### src/rtl/fb_pkg.sv
// fb_pkg: shared definitions for the framebuffer write path.
//   PIX_W       gray pixel width carried from compute engine to framebuffer
//   fb_state_t  write sequencer state encoding
package fb_pkg;

  localparam int unsigned PIX_W = 4;

  typedef enum logic [2:0] {
    IDLE,
    PTR_RST,
    FETCH,
    STROBE,
    WAIT_ACK,
    GAP
  } fb_state_t;

endpackage

### src/rtl/fb_pixel_fifo.sv
// fb_pixel_fifo: synchronous pixel buffer between compute engine and the
// framebuffer write sequencer. DEPTH must be a power of two, at least 2.
//   clk, rst   clock and synchronous active-high reset
//   flush      empties the buffer (wins over a same-cycle push)
//   push       write push_data (ignored when full unless popping too)
//   pop        drop head entry (ignored when empty)
//   head       current head entry, valid when !empty
//   full/empty occupancy flags
//   count      current occupancy, 0..DEPTH
module fb_pixel_fifo
  import fb_pkg::*;
#(
  parameter int unsigned DEPTH = 4,
  parameter int unsigned WIDTH = PIX_W
) (
  input  logic                    clk,
  input  logic                    rst,
  input  logic                    flush,
  input  logic                    push,
  input  logic [WIDTH-1:0]        push_data,
  input  logic                    pop,
  output logic [WIDTH-1:0]        head,
  output logic                    full,
  output logic                    empty,
  output logic [$clog2(DEPTH):0]  count
);

  localparam int unsigned AW    = $clog2(DEPTH);
  localparam int unsigned CNT_W = AW + 1;
  localparam logic [CNT_W-1:0] DEPTH_C = CNT_W'(DEPTH);

  logic [WIDTH-1:0] mem [DEPTH];
  logic [AW-1:0]    wr_ptr;
  logic [AW-1:0]    rd_ptr;
  logic             do_push;
  logic             do_pop;

  assign do_pop  = pop && !empty;
  // A pop frees a slot in the same cycle, so a full buffer can still take a push.
  assign do_push = push && (!full || do_pop);
  assign full    = (count == DEPTH_C);
  assign empty   = (count == '0);
  assign head    = mem[rd_ptr];

  always_ff @(posedge clk) begin
    if (rst || flush) begin
      wr_ptr <= '0;
      rd_ptr <= '0;
      count  <= '0;
    end else begin
      if (do_push) wr_ptr <= wr_ptr + 1'b1;
      if (do_pop)  rd_ptr <= rd_ptr + 1'b1;
      count <= count + CNT_W'(do_push) - CNT_W'(do_pop);
    end
  end

  always_ff @(posedge clk) begin
    if (do_push) mem[wr_ptr] <= push_data;
  end

endmodule

### src/rtl/fb_write_sequencer.sv
// fb_write_sequencer: accepts a frame of gray pixels from the compute engine,
// buffers them and writes them one at a time to the framebuffer with a
// strobe/acknowledge handshake. All outputs are registered.
//   clk, rst         clock and synchronous active-high reset
//   start            one-cycle request to write a new frame (ignored while busy)
//   pix_valid/ready  pixel handshake from the compute engine, pix_data value
//   write_data_in    pixel value presented to the framebuffer write port
//   write_data       one-cycle write strobe
//   reset_write_ptr  rewinds the framebuffer write pointer at frame start
//   wrote_data       write acknowledge, honoured only while waiting for it
//   busy             high whenever not idle
//   frame_done       one-cycle pulse once the last pixel is acknowledged
//   ack_err          sticky: some acknowledge in this frame timed out
module fb_write_sequencer
  import fb_pkg::*;
#(
  parameter int unsigned FRAME_W        = 320,
  parameter int unsigned FRAME_H        = 240,
  parameter int unsigned FIFO_DEPTH     = 4,
  parameter int unsigned PTR_RST_CYCLES = 4,
  parameter int unsigned WRITE_GAP      = 2,
  parameter int unsigned ACK_TIMEOUT    = 15
) (
  input  logic             clk,
  input  logic             rst,
  input  logic             start,
  input  logic             pix_valid,
  input  logic [PIX_W-1:0] pix_data,
  output logic             pix_ready,
  output logic [PIX_W-1:0] write_data_in,
  output logic             write_data,
  output logic             reset_write_ptr,
  input  logic             wrote_data,
  output logic             busy,
  output logic             frame_done,
  output logic             ack_err
);

  localparam int unsigned TOTAL = FRAME_W * FRAME_H;
  localparam int unsigned CW    = $clog2(TOTAL + 1);
  localparam logic [CW-1:0] TOTAL_C = CW'(TOTAL);

  localparam int unsigned FAW   = $clog2(FIFO_DEPTH);
  localparam int unsigned FCW   = FAW + 1;
  localparam logic [FCW-1:0] DEPTH_C = FCW'(FIFO_DEPTH);

  // Last timer value of each timed state; a zero-length setting still costs one cycle.
  localparam int unsigned PTR_LAST = (PTR_RST_CYCLES > 1) ? PTR_RST_CYCLES - 1 : 0;
  localparam int unsigned ACK_LAST = (ACK_TIMEOUT > 1) ? ACK_TIMEOUT - 1 : 0;
  localparam int unsigned GAP_LAST = (WRITE_GAP > 1) ? WRITE_GAP - 1 : 0;
  localparam int unsigned TMAX_PA  = (PTR_LAST > ACK_LAST) ? PTR_LAST : ACK_LAST;
  localparam int unsigned TMAX     = (TMAX_PA > GAP_LAST) ? TMAX_PA : GAP_LAST;
  localparam int unsigned TW       = $clog2(TMAX + 2);
  localparam logic [TW-1:0] PTR_LAST_C = TW'(PTR_LAST);
  localparam logic [TW-1:0] ACK_LAST_C = TW'(ACK_LAST);
  localparam logic [TW-1:0] GAP_LAST_C = TW'(GAP_LAST);

  fb_state_t        state, state_n;
  logic [CW-1:0]    acc_cnt, acc_cnt_n;
  logic [CW-1:0]    wr_cnt, wr_cnt_n;
  logic [TW-1:0]    tmr, tmr_n;
  logic             acc_clear;

  logic             pix_ready_n;
  logic [PIX_W-1:0] write_data_in_n;
  logic             write_data_n;
  logic             reset_write_ptr_n;
  logic             busy_n;
  logic             frame_done_n;
  logic             ack_err_n;

  logic             fifo_flush;
  logic             fifo_push;
  logic             fifo_pop;
  logic [PIX_W-1:0] fifo_head;
  logic             fifo_full;
  logic             fifo_empty;
  logic [FCW-1:0]   fifo_count;
  logic [FCW-1:0]   fifo_count_n;

  fb_pixel_fifo #(
    .DEPTH (FIFO_DEPTH),
    .WIDTH (PIX_W)
  ) u_fifo (
    .clk       (clk),
    .rst       (rst),
    .flush     (fifo_flush),
    .push      (fifo_push),
    .push_data (pix_data),
    .pop       (fifo_pop),
    .head      (fifo_head),
    .full      (fifo_full),
    .empty     (fifo_empty),
    .count     (fifo_count)
  );

  always_comb begin
    state_n         = state;
    wr_cnt_n        = wr_cnt;
    tmr_n           = tmr;
    write_data_in_n = write_data_in;
    ack_err_n       = ack_err;
    frame_done_n    = 1'b0;
    acc_clear       = 1'b0;
    fifo_flush      = 1'b0;
    fifo_pop        = 1'b0;
    fifo_push       = pix_valid && pix_ready && !fifo_full;

    case (state)
      IDLE: begin
        if (start) begin
          state_n    = PTR_RST;
          tmr_n      = '0;
          wr_cnt_n   = '0;
          ack_err_n  = 1'b0;
          fifo_flush = 1'b1;
          acc_clear  = 1'b1;
        end
      end
      PTR_RST: begin
        if (tmr >= PTR_LAST_C) state_n = FETCH;
        else                   tmr_n   = tmr + 1'b1;
      end
      FETCH: begin
        if (!fifo_empty) begin
          fifo_pop        = 1'b1;
          write_data_in_n = fifo_head;
          state_n         = STROBE;
        end
      end
      STROBE: begin
        // The acknowledge timeout is measured from the strobe cycle itself.
        state_n = WAIT_ACK;
        tmr_n   = TW'(1);
      end
      WAIT_ACK: begin
        if (wrote_data || (tmr >= ACK_LAST_C)) begin
          if (!wrote_data) ack_err_n = 1'b1;
          state_n  = GAP;
          tmr_n    = '0;
          wr_cnt_n = wr_cnt + 1'b1;
        end else begin
          tmr_n = tmr + 1'b1;
        end
      end
      GAP: begin
        if (tmr >= GAP_LAST_C) begin
          if (wr_cnt >= TOTAL_C) begin
            state_n      = IDLE;
            frame_done_n = 1'b1;
          end else begin
            state_n = FETCH;
          end
        end else begin
          tmr_n = tmr + 1'b1;
        end
      end
      default: state_n = IDLE;
    endcase

    acc_cnt_n = acc_clear ? '0 : acc_cnt + CW'(fifo_push);

    // pix_ready is registered, so it is derived from next-cycle occupancy and
    // acceptance count to stay exact when push and pop coincide.
    fifo_count_n = fifo_flush ? '0
                 : fifo_count + FCW'(fifo_push) - FCW'(fifo_pop);

    busy_n            = (state_n != IDLE);
    write_data_n      = (state_n == STROBE);
    reset_write_ptr_n = (state_n == PTR_RST);
    pix_ready_n       = busy_n && (fifo_count_n < DEPTH_C) && (acc_cnt_n < TOTAL_C);
  end

  always_ff @(posedge clk) begin
    if (rst) begin
      state           <= IDLE;
      acc_cnt         <= '0;
      wr_cnt          <= '0;
      tmr             <= '0;
      pix_ready       <= 1'b0;
      write_data_in   <= '0;
      write_data      <= 1'b0;
      reset_write_ptr <= 1'b0;
      busy            <= 1'b0;
      frame_done      <= 1'b0;
      ack_err         <= 1'b0;
    end else begin
      state           <= state_n;
      acc_cnt         <= acc_cnt_n;
      wr_cnt          <= wr_cnt_n;
      tmr             <= tmr_n;
      pix_ready       <= pix_ready_n;
      write_data_in   <= write_data_in_n;
      write_data      <= write_data_n;
      reset_write_ptr <= reset_write_ptr_n;
      busy            <= busy_n;
      frame_done      <= frame_done_n;
      ack_err         <= ack_err_n;
    end
  end

endmodule
### config.mk
export PLATFORM = ihp-sg13g2
export DESIGN_NAME = fb_write_sequencer
export DESIGN_NICKNAME = d
export VERILOG_FILES = /design/src/rtl/fb_pkg.sv /design/src/rtl/fb_pixel_fifo.sv /design/src/rtl/fb_write_sequencer.sv
export SDC_FILE = /design/constraint.sdc
export NUM_CORES = 1
export LEC_CHECK = 0
export ABC_CLOCK_PERIOD_IN_PS = 1800
export BUFFER_PORTS_ARGS = -buffer_cell sg13g2_buf_2
export CORE_MARGIN = 25
export CORE_UTILIZATION = 30
export DETAILED_ROUTE_END_ITERATION = 8
export PLACE_DENSITY = 0.42
export SLEW_MARGIN = 20
export SYNTH_ARGS = -nofsm -noshare
export SYNTH_HDL_FRONTEND = slang
export SYNTH_SLANG_ARGS = --single-unit
### constraint.sdc
create_clock -name clk -period 1.8 [get_ports clk]
set_input_delay 0.36 -clock clk [delete_from_list [all_inputs] [get_ports clk]]
set_output_delay 0.36 -clock clk [all_outputs]
set_load 0.02 [all_outputs]
* Word level (Yosys, flattened, before mapping)
Memories as Yosys holds them, arrays and structs flattened. A register that Yosys moved wholly into a read port is not among the register bits.
Cells that the tools add are included.
** Cells by class
- Equal/unequal tests :: 13
- Bitwise gates (word level) :: 3
- Order comparisons :: 6
- Reductions and logical operators :: 21
- Add/subtract/negate cells :: 9
- Multiplexer cells :: 28
** Operator list (number)
- two-way mux 17 bit :: 3
- one-hot mux 17 bit (2 select lines) :: 1
- one-hot mux 4 bit (5 select lines) :: 1
- two-way mux 3 bit :: 6
- one-hot mux 3 bit (6 select lines) :: 1
- adder 17 x 1 -> 17 bit :: 1
- adder 17 x 1 -> 17 bit (second input constant) :: 1
- greater-or-equal comparator 17 bit (second input constant) :: 1
- less-than comparator 17 bit (second input constant) :: 1
- two-way mux 4 bit :: 4
- two-way mux 1 bit :: 10
- != test 2 bit (second input constant) :: 5
- == test 3 x 2 -> 1 bit (second input constant) :: 3
- == test 3 bit (second input constant) :: 3
- AND reduction 4 bit :: 2
- adder 3 x 1 -> 3 bit :: 2
- == test 3 x 1 -> 1 bit (second input constant) :: 2
- logical AND 1 bit :: 6
- zero test 3 bit :: 2
- subtractor 3 x 1 -> 3 bit :: 2
- nonzero test 5 bit :: 1
- adder 2 x 1 -> 2 bit (second input constant) :: 2
- adder 4 x 1 -> 4 bit (second input constant) :: 1
- greater-or-equal comparator 4 x 1 -> 1 bit (second input constant) :: 1
- 13 further kinds :: 18
** Storage, ports and cells
- Memory bits (writable) :: 16
- Output and inout port bits :: 10
- Word-level logic and storage cells :: 94
- Input port bits :: 9
- Register bits after elaboration :: 54
- Memories kept :: 1
** Memories
- u_fifo.mem :: words 4, width 4, rd ports 1, clocked after Yosys merged registers in 1, wr ports 1, RTL line fb_pixel_fifo.sv:32 : logic [WIDTH-1:0] mem [DEPTH];

* Depth between registers and ports, before layout
Gate-level depths: netlist of the first run.
- Depth after elaboration :: 9
- Mapped depth :: 8
- Depth with buffers taken out :: 6

* Modules after synthesis
A second synthesis of the first run with hierarchy kept.
** Unflattened totals
- Cell total of the unflattened synthesis :: 415
- Area, all modules :: 7185.0 um2
** Modules (own cells, without submodules)
- fb_write_sequencer :: times used 1, seq. area each 2498.4 um2, area an instance 5007.7 um2, cells each 318
- fb_pixel_fifo :: times used 1, seq. area each 1224.7 um2, area an instance 2177.3 um2, cells each 97

* Worst setup path before layout of the first run
Ideal clock, no wire load.
- Kind :: input port to flip-flop
- From :: input port start
- To :: register wr_cnt[5]
- Setup time :: 0.120 ns
- Arrival time :: 1.198 ns
- Required time :: 1.680 ns
- Stages :: 8
- Buffers on the path :: 2
- Slack :: 0.482 ns
- Cell sequence :: inv_1 > a221oi_1 > buf_4 > and3_1 > buf_8 > nand4_1 > xor2_1 > nor2_2
** Between the ends
- Longest elaborated chain between the ends :: 2
** RTL lines
- from (decl) :: RTL line fb_write_sequencer.sv:26 : input logic start,
- != test 2 bit (no line)
- AND reduction 3 bit (no line)
- to (signal assigned) :: RTL line fb_write_sequencer.sv:190 : wr_cnt <= wr_cnt_n;
- to (decl) :: RTL line fb_write_sequencer.sv:60 : logic [CW-1:0] wr_cnt, wr_cnt_n;
Every way passes these cells.
A chain may end at the register's enable or synchronous reset.

* Final worst setup path of the first run
- From :: register tmr[1]
- To :: register wr_cnt[5]
** Between the ends
- Longest elaborated chain between the ends :: 4
** RTL lines
- from (decl) :: RTL line fb_write_sequencer.sv:61 : logic [TW-1:0] tmr, tmr_n;
- from (signal assigned) :: RTL line fb_write_sequencer.sv:191 : tmr <= tmr_n;
- greater-or-equal comparator 4 bit :: RTL line fb_write_sequencer.sv:137 : if (wrote_data || (tmr >= ACK_LAST_C)) begin
- logical OR 1 bit :: RTL line fb_write_sequencer.sv:137
- != test 2 bit (no line)
- AND reduction 3 bit (no line)
Every way passes these cells.

==> results of run 1 <==
==> cell type report <==
| class | count | area (sq um) | area share (%) |
|---|---|---|---|
| clock buffers | 17 | 749 | 9.27 |
| clock inverters | 6 | 32.7 | 0.404 |
| inverters | 10 | 54.4 | 0.674 |
| multi-input cells | 254 | 2780 | 34.4 |
| flip-flops and latches | 74 | 3630 | 44.9 |
| tie cells | 74 | 537 | 6.65 |
| repair buffers | 36 | 305 | 3.77 |
==> final timing paths <==
path | from | end | slack, ns | cells past startpoint
worst min register to register | ack_err | ack_err | 0.29 | 2
worst max-delay path | tmr[1] | wr_cnt[5] | 0.37 | 6
worst min-delay path | rst | state[0] | 0.26 | 2
worst max register to register | tmr[1] | wr_cnt[5] | 0.37 | 6
==> state kept, by name, indices dropped and copies added, names as in the netlist, 2 cells and up <==
name and flops:
tmr 4, state 3, u_fifo.wr_ptr 2, wr_cnt 17
u_fifo.mem 16, write_data_in 4, u_fifo.rd_ptr 2, acc_cnt 17
u_fifo.count 3
==> layer usage <==
layer   track usage [%]  routed length [um]
Metal2             9.24                5550
Metal3             6.33                4580
Metal4                0                 103
Metal5                0                   0
==> kinds of logic (layout without fill, tap and decap cells) <==
family | after synthesis | after routing | share of synthesized area, %
xor gates and xnor gates | 37 | 37 | 8.14
DFF | 74 | 74 | 55.0
other | 1 | 74 | 0.110
buffers and inverters | 25 | 69 | 2.86
and+or+nand+nor | 157 | 157 | 21.0
muxes | 20 | 20 | 6.71
AOI/OAI and AO/OA | 40 | 40 | 6.22
==> critical path, delay by kind of cell (launching register included) <==
family,cells,cell delay (ns)
and+or+nand+nor,4,0.63
DFF,1,0.25
AOI/OAI and AO/OA,1,0.31
xor gates and xnor gates,1,0.13
==> report_power, final <==
group | total [mW] | switching, mW | internal, mW
registers | 2.33 | 0.0235 | 2.31
clock network | 1.90 | 0.565 | 1.34
logic | 0.165 | 0.0870 | 0.0781
==> cells in the final DEF (no fill, tap or decap), drive strengths merged, types with 6 or more instances in the layout <==
master  synthesis  final
nand2b          7      7
a21oi          25     25
nand2          31     31
mux2           16     16
tiehi           1     74
o21ai           6      6
dfrbpq         74     74
buf            15     53
xnor2          13     13
inv            10     16
and4            9      9
nor2           54     54
nand3          16     16
xor2           24     24
nand4          12     12
==> stage by stage <==
step / std cells / hold slack, ns / utilization, % / area, sq um
4_1_cts: 471 / 0.253 / 38.0 / 8080
2_1_floorplan: 427 / 0.277 / - / 7130
6_report: 471 / 0.262 / 38.0 / 8080
3_3_place_gp: 448 / 0.287 / 34.4 / 7300
3_5_place_dp: 448 / 0.281 / 34.4 / 7300
5_1_grt: 471 / 0.252 / 38.0 / 8080
==> metrics.cfg, run 1 <==
[outcome]
run_status = finished, violations left
violations = max-fanout violations

[clocking]
count_of_hold_fix_buffers_inserted_at_cts = 0
cts_max_level = 4
inserted_clock_buffers = 17
worstSkewPairLatency_ns = 0.29
buffers_from_clock_root_to_sink_at_most = 2
postCtsSetupBuffers = 0
post_cts.resized_instances = 0
cts.clk_slew.worst_paths_ns = 0.03
tritoncts_num_sinks = 74
cts_tree = built
clk_root_buffer_cell = sg13g2_buf_8

[detailed_routing]
drcViolationCount = 0
vias_per_cell = 5.46
number_of_iterations_in_the_first_detailed_routing_pass = 4
routedWlPerCell_um = 21.7
drtAntennaViolNets = 0
dr.first_iter.drc_count = 94
route.final.wire_length_mm = 10.2
vias = 2572

[synthesis]
synth_common_cells = sg13g2_dfrbpq_1 (74), sg13g2_nor2_1 (53), sg13g2_nand2_1 (31), sg13g2_xor2_1 (24), sg13g2_a21oi_1 (23)
top_cells_by_area_in_the_synthesized_netlist = sg13g2_dfrbpq_1 (55%), sg13g2_nor2_1 (5.8%), sg13g2_xor2_1 (5.3%)
most_instantiated_library_cell_after_synthesis = sg13g2_dfrbpq_1
dominantRegCellSynth = sg13g2_dfrbpq_1
synth_area_sq_um = 6600
synth-seq-cells = 74
synthCells = 354
post_synth_num_cell_types = 33
synth_warnings = 1
yosys.area.top_type = sg13g2_dfrbpq_1
syn-mean-instance-area_sq_um = 18.6
yosysSeqAreaShare_pct = 55.0
netlist.area_leader.share_pct = 55.0

[timing]
rsz_0062_raised_after_global_routing = false
finClkSkew_ns = 0.00446
hold_viol = 0
worst_slew_margin_rel_pct = 87.5
max_fanout_violation_count = 1
final_period_minus_worst_setup_slack_ns = 1.43
achievable-frequency_ghz = 0.698
fin_ws_ns = 0.367
final_report_setup_violation_count = 0
tightestPinTransition_ns = 0.313
final_min_period_over_clock_period_pct = 79.6
timing.setup.tns_ns = 0
final_max_slew_viol_count = 0

[worst_setup_path]
cp.arrival_ns = 1.61
path_max_fanout = 7
crit_chain = nand3_1 -> a221oi_1 -> and3_1 -> nand4_1 -> xor2_1 -> nor2_2
worst_setup_path_end_kind = flop
critical_path_class = reg2reg
timing.critical_path.slowest_cell_delay_ns = 0.31
required_ns = 1.98
worst_setup_start_kind = flop
critical-path-slowest-cell = sg13g2_a221oi_1

[grt]
grt_max_degree = 17
globalRouteOverflowTotal = 0
grt_usage_pct = 3.82
wire_length_of_the_first_global_routing_pass_mm = 16.9
number_of_antenna_violations_at_the_first_check_in_global_routing = 0
grt_pass1_vias = 2808

[layout]
post_route_cells_drive_above_1_share_pct = 8.92
layout.nets = 476
fillers = 1341
area_growth_syn_to_fin_pct = 22.5
antennaDiodeCount = 0

[placement]
place_hpwl_mm = 7.54
portBuffers = 18
place.gp.congestion = 0.470
post-place-ws_ns = 0.217

[power_and_ir_drop]
post-layout-total-power_mw = 4.40
maximum_vdd_ir_drop_v = 0.00341
leakage_nw = 859
power_density_nw_per_um2 = 544

[die]
core_area_sq_um = 21200
std_cell_rows = 38
die-width_um = 198
tap_cells = 0
io-pin-count = 19
initial_core_util_pct = 31.1
die_y_um = 198
floorplan.die_area_sq_um = 39300

[worst_hold_path]
holdCritPathClass = in2reg

[flow_run]
cap_viol_max_count = 0

Power figures use the tool's default switching activity.
==> run 2: changes to the inputs <==
- ABC_CLOCK_PERIOD_IN_PS: 1800 -> 1300
- PLACE_DENSITY: 0.42 -> 0.43
- clock period: 1.8 -> 1.3 ns (I/O delays scaled with it)
==> metrics.cfg, run 2 (same netlist as run 1, synthesis figures left out) <==
[outcome]
run_status = finished, violations left
violations = max-fanout violations

[timing]
achievable-frequency_ghz = 0.816
fin_ws_ns = 0.0752
hold_viol = 0
final_report_setup_violation_count = 0
tightestPinTransition_ns = 0.278
worst_slew_margin_rel_pct = 88.9
finClkSkew_ns = 0.00567
final_max_slew_viol_count = 0
max_fanout_violation_count = 1
rsz_0062_raised_after_global_routing = true
final_period_minus_worst_setup_slack_ns = 1.22
final_min_period_over_clock_period_pct = 94.2

[worst_setup_path]
cp.arrival_ns = 1.39
worst_path_dominant_cell_family = simple AND/OR/NAND/NOR gates
critical-path-slowest-cell = sg13g2_or4_2
path_max_fanout = 6
required_ns = 1.47
timing.critical_path.slowest_cell_delay_ns = 0.27
worstRegToRegCells = 7
worst_setup_start_kind = flop
critical_path.n_buffers_inverters = 2
timing.critical_path.depth = 7
crit_chain = buf_2 -> or4_2 -> a21oi_1 -> nand2b_2 -> buf_2 -> nand4_1 -> a21oi_1
worst_setup_path_end_kind = flop
critical_path_class = reg2reg

[flow_run]
cap_viol_max_count = 0

[power_and_ir_drop]
post-layout-total-power_mw = 6.08
power_density_nw_per_um2 = 729
leakage_nw = 837
maximum_vdd_ir_drop_v = 0.0109

[layout]
largest_registers = acc_cnt: 17 flops, wr_cnt: 17 flops, u_fifo.mem: 16 flops
post_route_cells_drive_above_1_share_pct = 11.0
final_area_sq_um = 8340
layout.nets = 506
antennaDiodeCount = 0
area_growth_syn_to_fin_pct = 26.3
most_frequent_standard_cell_in_the_layout_excluding_fill_and_tap_cells = sg13g2_tiehi
final_cell_mix = sg13g2_tiehi (74), sg13g2_dfrbpq_1 (73), sg13g2_nor2_1 (53), sg13g2_buf_1 (37), sg13g2_nand2_1 (31)

[die]
floorplan.die_area_sq_um = 39300
core_area_sq_um = 21200
tap_cells = 0
die_y_um = 198
initial_core_util_pct = 31.1
std_cell_rows = 38
io-pin-count = 19
die-width_um = 198

[clocking]
cts_tree = built
tritoncts_num_sinks = 74
cts_max_level = 4
buffers_from_clock_root_to_sink_at_most = 2
clk_root_buffer_cell = sg13g2_buf_8
inserted_clock_buffers = 17
cts.clk_slew.worst_paths_ns = 0.03
worstSkewPairLatency_ns = 0.29

[placement]
place_hpwl_mm = 7.71
portBuffers = 18
place.gp.congestion = 0.469
placement.cell_area_sq_um = 7510
post-place-ws_ns = -0.0300

[grt]
grt_pass1_vias = 2897
grt_usage_pct = 3.79
wire_length_of_the_first_global_routing_pass_mm = 16.9
globalRouteOverflowTotal = 0
number_of_antenna_violations_at_the_first_check_in_global_routing = 0
grt_max_degree = 17

[worst_hold_path]
holdPathStages = 2
holdCritPathClass = in2reg

[detailed_routing]
vias_per_cell = 5.29
routedLengthmetal2_mm = 5.71
metal4WireLength_um = 47
routed.top_layer = Metal4
routedWlPerCell_um = 20.3
metal3_wirelength_mm = 4.42
drtAntennaViolNets = 0
drcViolationCount = 0
number_of_iterations_in_the_first_detailed_routing_pass = 4
vias = 2652
route.final.wire_length_mm = 10.2
dr.first_iter.drc_count = 102

-- run 2: layer usage --
layer	vias up	track usage, %
Metal1	1495	-
Metal2	1142	9.21
Metal3	15	6.24
Metal4	0	0
Metal5	-	0
-- run 2: timing repair --
item | in CTS | in global routing
pin swaps | 0 | 5
setup buffers | 0 | 2
hold endpoints to repair | 0 | 0
hold buffers | 0 | 0
setup endpoints to repair | 1 | 15
gates resized for setup | 1 | 9
cloned | 0 | 0
-- run 2: area by class of cell --
cell class | instances | area, sq um
clock buffer | 17 | 749
sequential | 74 | 3630
tie | 74 | 537
multi-input combinational | 254 | 2800
clock inverter | 6 | 32.7
timing repair buffer | 66 | 537
fill | 1364 | 12900
inverter | 10 | 54.4
-- run 2: worst reg2reg max path: cells and delay by family, from the launching register on --
| kind | cells | stage delay, ns |
|---|---|---|
| AO/OA/AOI/OAI | 2 | 0.21 |
| buffers and inverters | 2 | 0.20 |
| flip-flops | 1 | 0.17 |
| AND/OR/NAND/NOR | 3 | 0.51 |
-- run 2: through the flow --
step | setup TNS (ns) | hold WS (ns) | util, % | instances
floorplan | 0 | 0.277 | - | 427
global placement | -0.0318 | 0.282 | 35.3 | 476
detailed placement | -0.0717 | 0.277 | 35.3 | 476
CTS | 0 | 0.142 | 39.0 | 499
global route | -0.0659 | 0.158 | 39.3 | 501
finish | 0 | 0.161 | 39.3 | 501
-- run 2: worst paths after layout --
check | start | end | slack, ns
min | rst | tmr[1] | 0.16
max reg2reg | tmr[1] | tmr[1] | 0.08
min reg2reg | ack_err | ack_err | 0.28
max | tmr[1] | tmr[1] | 0.08
-- run 2: power breakdown --
| group | switching (mW) | internal (mW) | total (mW) |
|---|---|---|---|
| sequential | 0.0286 | 3.19 | 3.22 |
| clock | 0.757 | 1.85 | 2.61 |
| combinational | 0.128 | 0.118 | 0.246 |
==> run 3: changes to the inputs <==
- ABC_CLOCK_PERIOD_IN_PS: 1300 -> 1400
- PLACE_DENSITY: 0.43 -> 0.42
- SKIP_CTS_REPAIR_TIMING: unset -> 1
- clock period: 1.3 -> 1.4 ns (I/O delays scaled with it)
==> metrics.cfg, run 3 (same netlist as run 1, synthesis figures left out) <==
[outcome]
run_status = finished, violations left
violations = max-fanout violations

[grt]
grt_pass1_vias = 2802
wire_length_of_the_first_global_routing_pass_mm = 16.8
grt_usage_pct = 3.76
globalRouteOverflowTotal = 0
grt_max_degree = 17
number_of_antenna_violations_at_the_first_check_in_global_routing = 0

[timing]
rsz_0062_raised_after_global_routing = true
finClkSkew_ns = 0.0129
tightestPinTransition_ns = 0.265
final_min_period_over_clock_period_pct = 89.7
final_report_setup_violation_count = 0
hold_viol = 0
achievable-frequency_ghz = 0.796
fin_ws_ns = 0.144
final_max_slew_viol_count = 0
final_period_minus_worst_setup_slack_ns = 1.26
worst_slew_margin_rel_pct = 89.4
max_fanout_violation_count = 1

[clocking]
tritoncts_num_sinks = 74
worstSkewPairLatency_ns = 0.30
clk_root_buffer_cell = sg13g2_buf_8
buffers_from_clock_root_to_sink_at_most = 2
cts_tree = built
inserted_clock_buffers = 17
cts_max_level = 4
cts.clk_slew.worst_paths_ns = 0.03

[die]
core_area_sq_um = 21200
floorplan.die_area_sq_um = 39300
die_y_um = 198
tap_cells = 0
io-pin-count = 19
initial_core_util_pct = 31.1
die-width_um = 198
std_cell_rows = 38

[flow_run]
cap_viol_max_count = 0

[worst_setup_path]
critical_path.n_buffers_inverters = 1
worst_setup_path_end_kind = flop
worst_path_dominant_cell_family = simple AND/OR/NAND/NOR gates
cp.arrival_ns = 1.42
critical_path_class = reg2reg
reg2reg_slack_ns = 0.14
path_max_fanout = 6
timing.critical_path.slowest_cell_delay_ns = 0.28
critical-path-slowest-cell = sg13g2_or4_2
crit_chain = buf_1 -> or4_2 -> a21oi_1 -> nand2b_1 -> nand4_1 -> a221oi_1
required_ns = 1.56
worst_setup_start_kind = flop

[detailed_routing]
routedWlPerCell_um = 20.8
drcViolationCount = 0
number_of_iterations_in_the_first_detailed_routing_pass = 4
vias_per_cell = 5.33
vias = 2580
route.final.wire_length_mm = 10.1
dr.first_iter.drc_count = 77
drtAntennaViolNets = 0

[layout]
largest_registers = acc_cnt: 17 flops, wr_cnt: 17 flops, u_fifo.mem: 16 flops
layout.nets = 489
final_area_sq_um = 8190
antennaDiodeCount = 0
final_cell_mix = sg13g2_tiehi (74), sg13g2_dfrbpq_1 (73), sg13g2_nor2_1 (53), sg13g2_nand2_1 (31), sg13g2_buf_1 (25)
layout.core_utilization_pct = 38.6
post_route_cells_drive_above_1_share_pct = 9.92
area_growth_syn_to_fin_pct = 24.1
most_frequent_standard_cell_in_the_layout_excluding_fill_and_tap_cells = sg13g2_tiehi

[power_and_ir_drop]
power_density_nw_per_um2 = 692
post-layout-total-power_mw = 5.66
leakage_nw = 852
maximum_vdd_ir_drop_v = 0.0578

[worst_hold_path]
holdCritPathClass = in2reg

[placement]
placement.cell_area_sq_um = 7380
place.gp.congestion = 0.469
place_hpwl_mm = 7.43
portBuffers = 18
post-place-ws_ns = 0.0111

run 3: routing by layer:
| layer | GRT usage, % | wire length [um] | share of wire (%) |
|---|---|---|---|
| Metal3 | 6.09 | 4380 | 44 |
| Metal2 | 9.30 | 5640 | 56 |
| Metal4 | 0 | 36 | 0.36 |
| Metal5 | 0 | 0 | 0 |
run 3: path summary, 6_finish.rpt:
check                from      end  depth (start not counted)
setup reg to reg   tmr[1]   tmr[3]                          6
hold / removal        rst   tmr[2]                          2
setup / recovery   tmr[1]   tmr[3]                          6
hold reg to reg   ack_err  ack_err                          2
run 3: report_power, final:
| part | switching [mW] | total, mW | internal [mW] |
|---|---|---|---|
| registers | 0.0304 | 2.99 | 2.96 |
| clock network | 0.731 | 2.45 | 1.72 |
| logic | 0.114 | 0.218 | 0.104 |
| total | 0.875 | 5.66 | 4.79 |
run 3: cell type report:
cell class | instances | area [sq um]
fill | 1343 | 13000
multi-input combinational | 254 | 2780
sequential | 74 | 3630
inverter | 10 | 54.4
timing repair buffer | 49 | 405
tie | 74 | 537
clock inverter | 6 | 32.7
clock buffer | 17 | 749
run 3: through the flow:
step,cells,hold slack [ns],setup TNS (ns)
floorplan,427,0.277,0
global placement,459,0.272,0
detailed placement,459,0.278,0
CTS,482,0.169,0
global route,484,0.165,-0.0462
finish,484,0.177,0
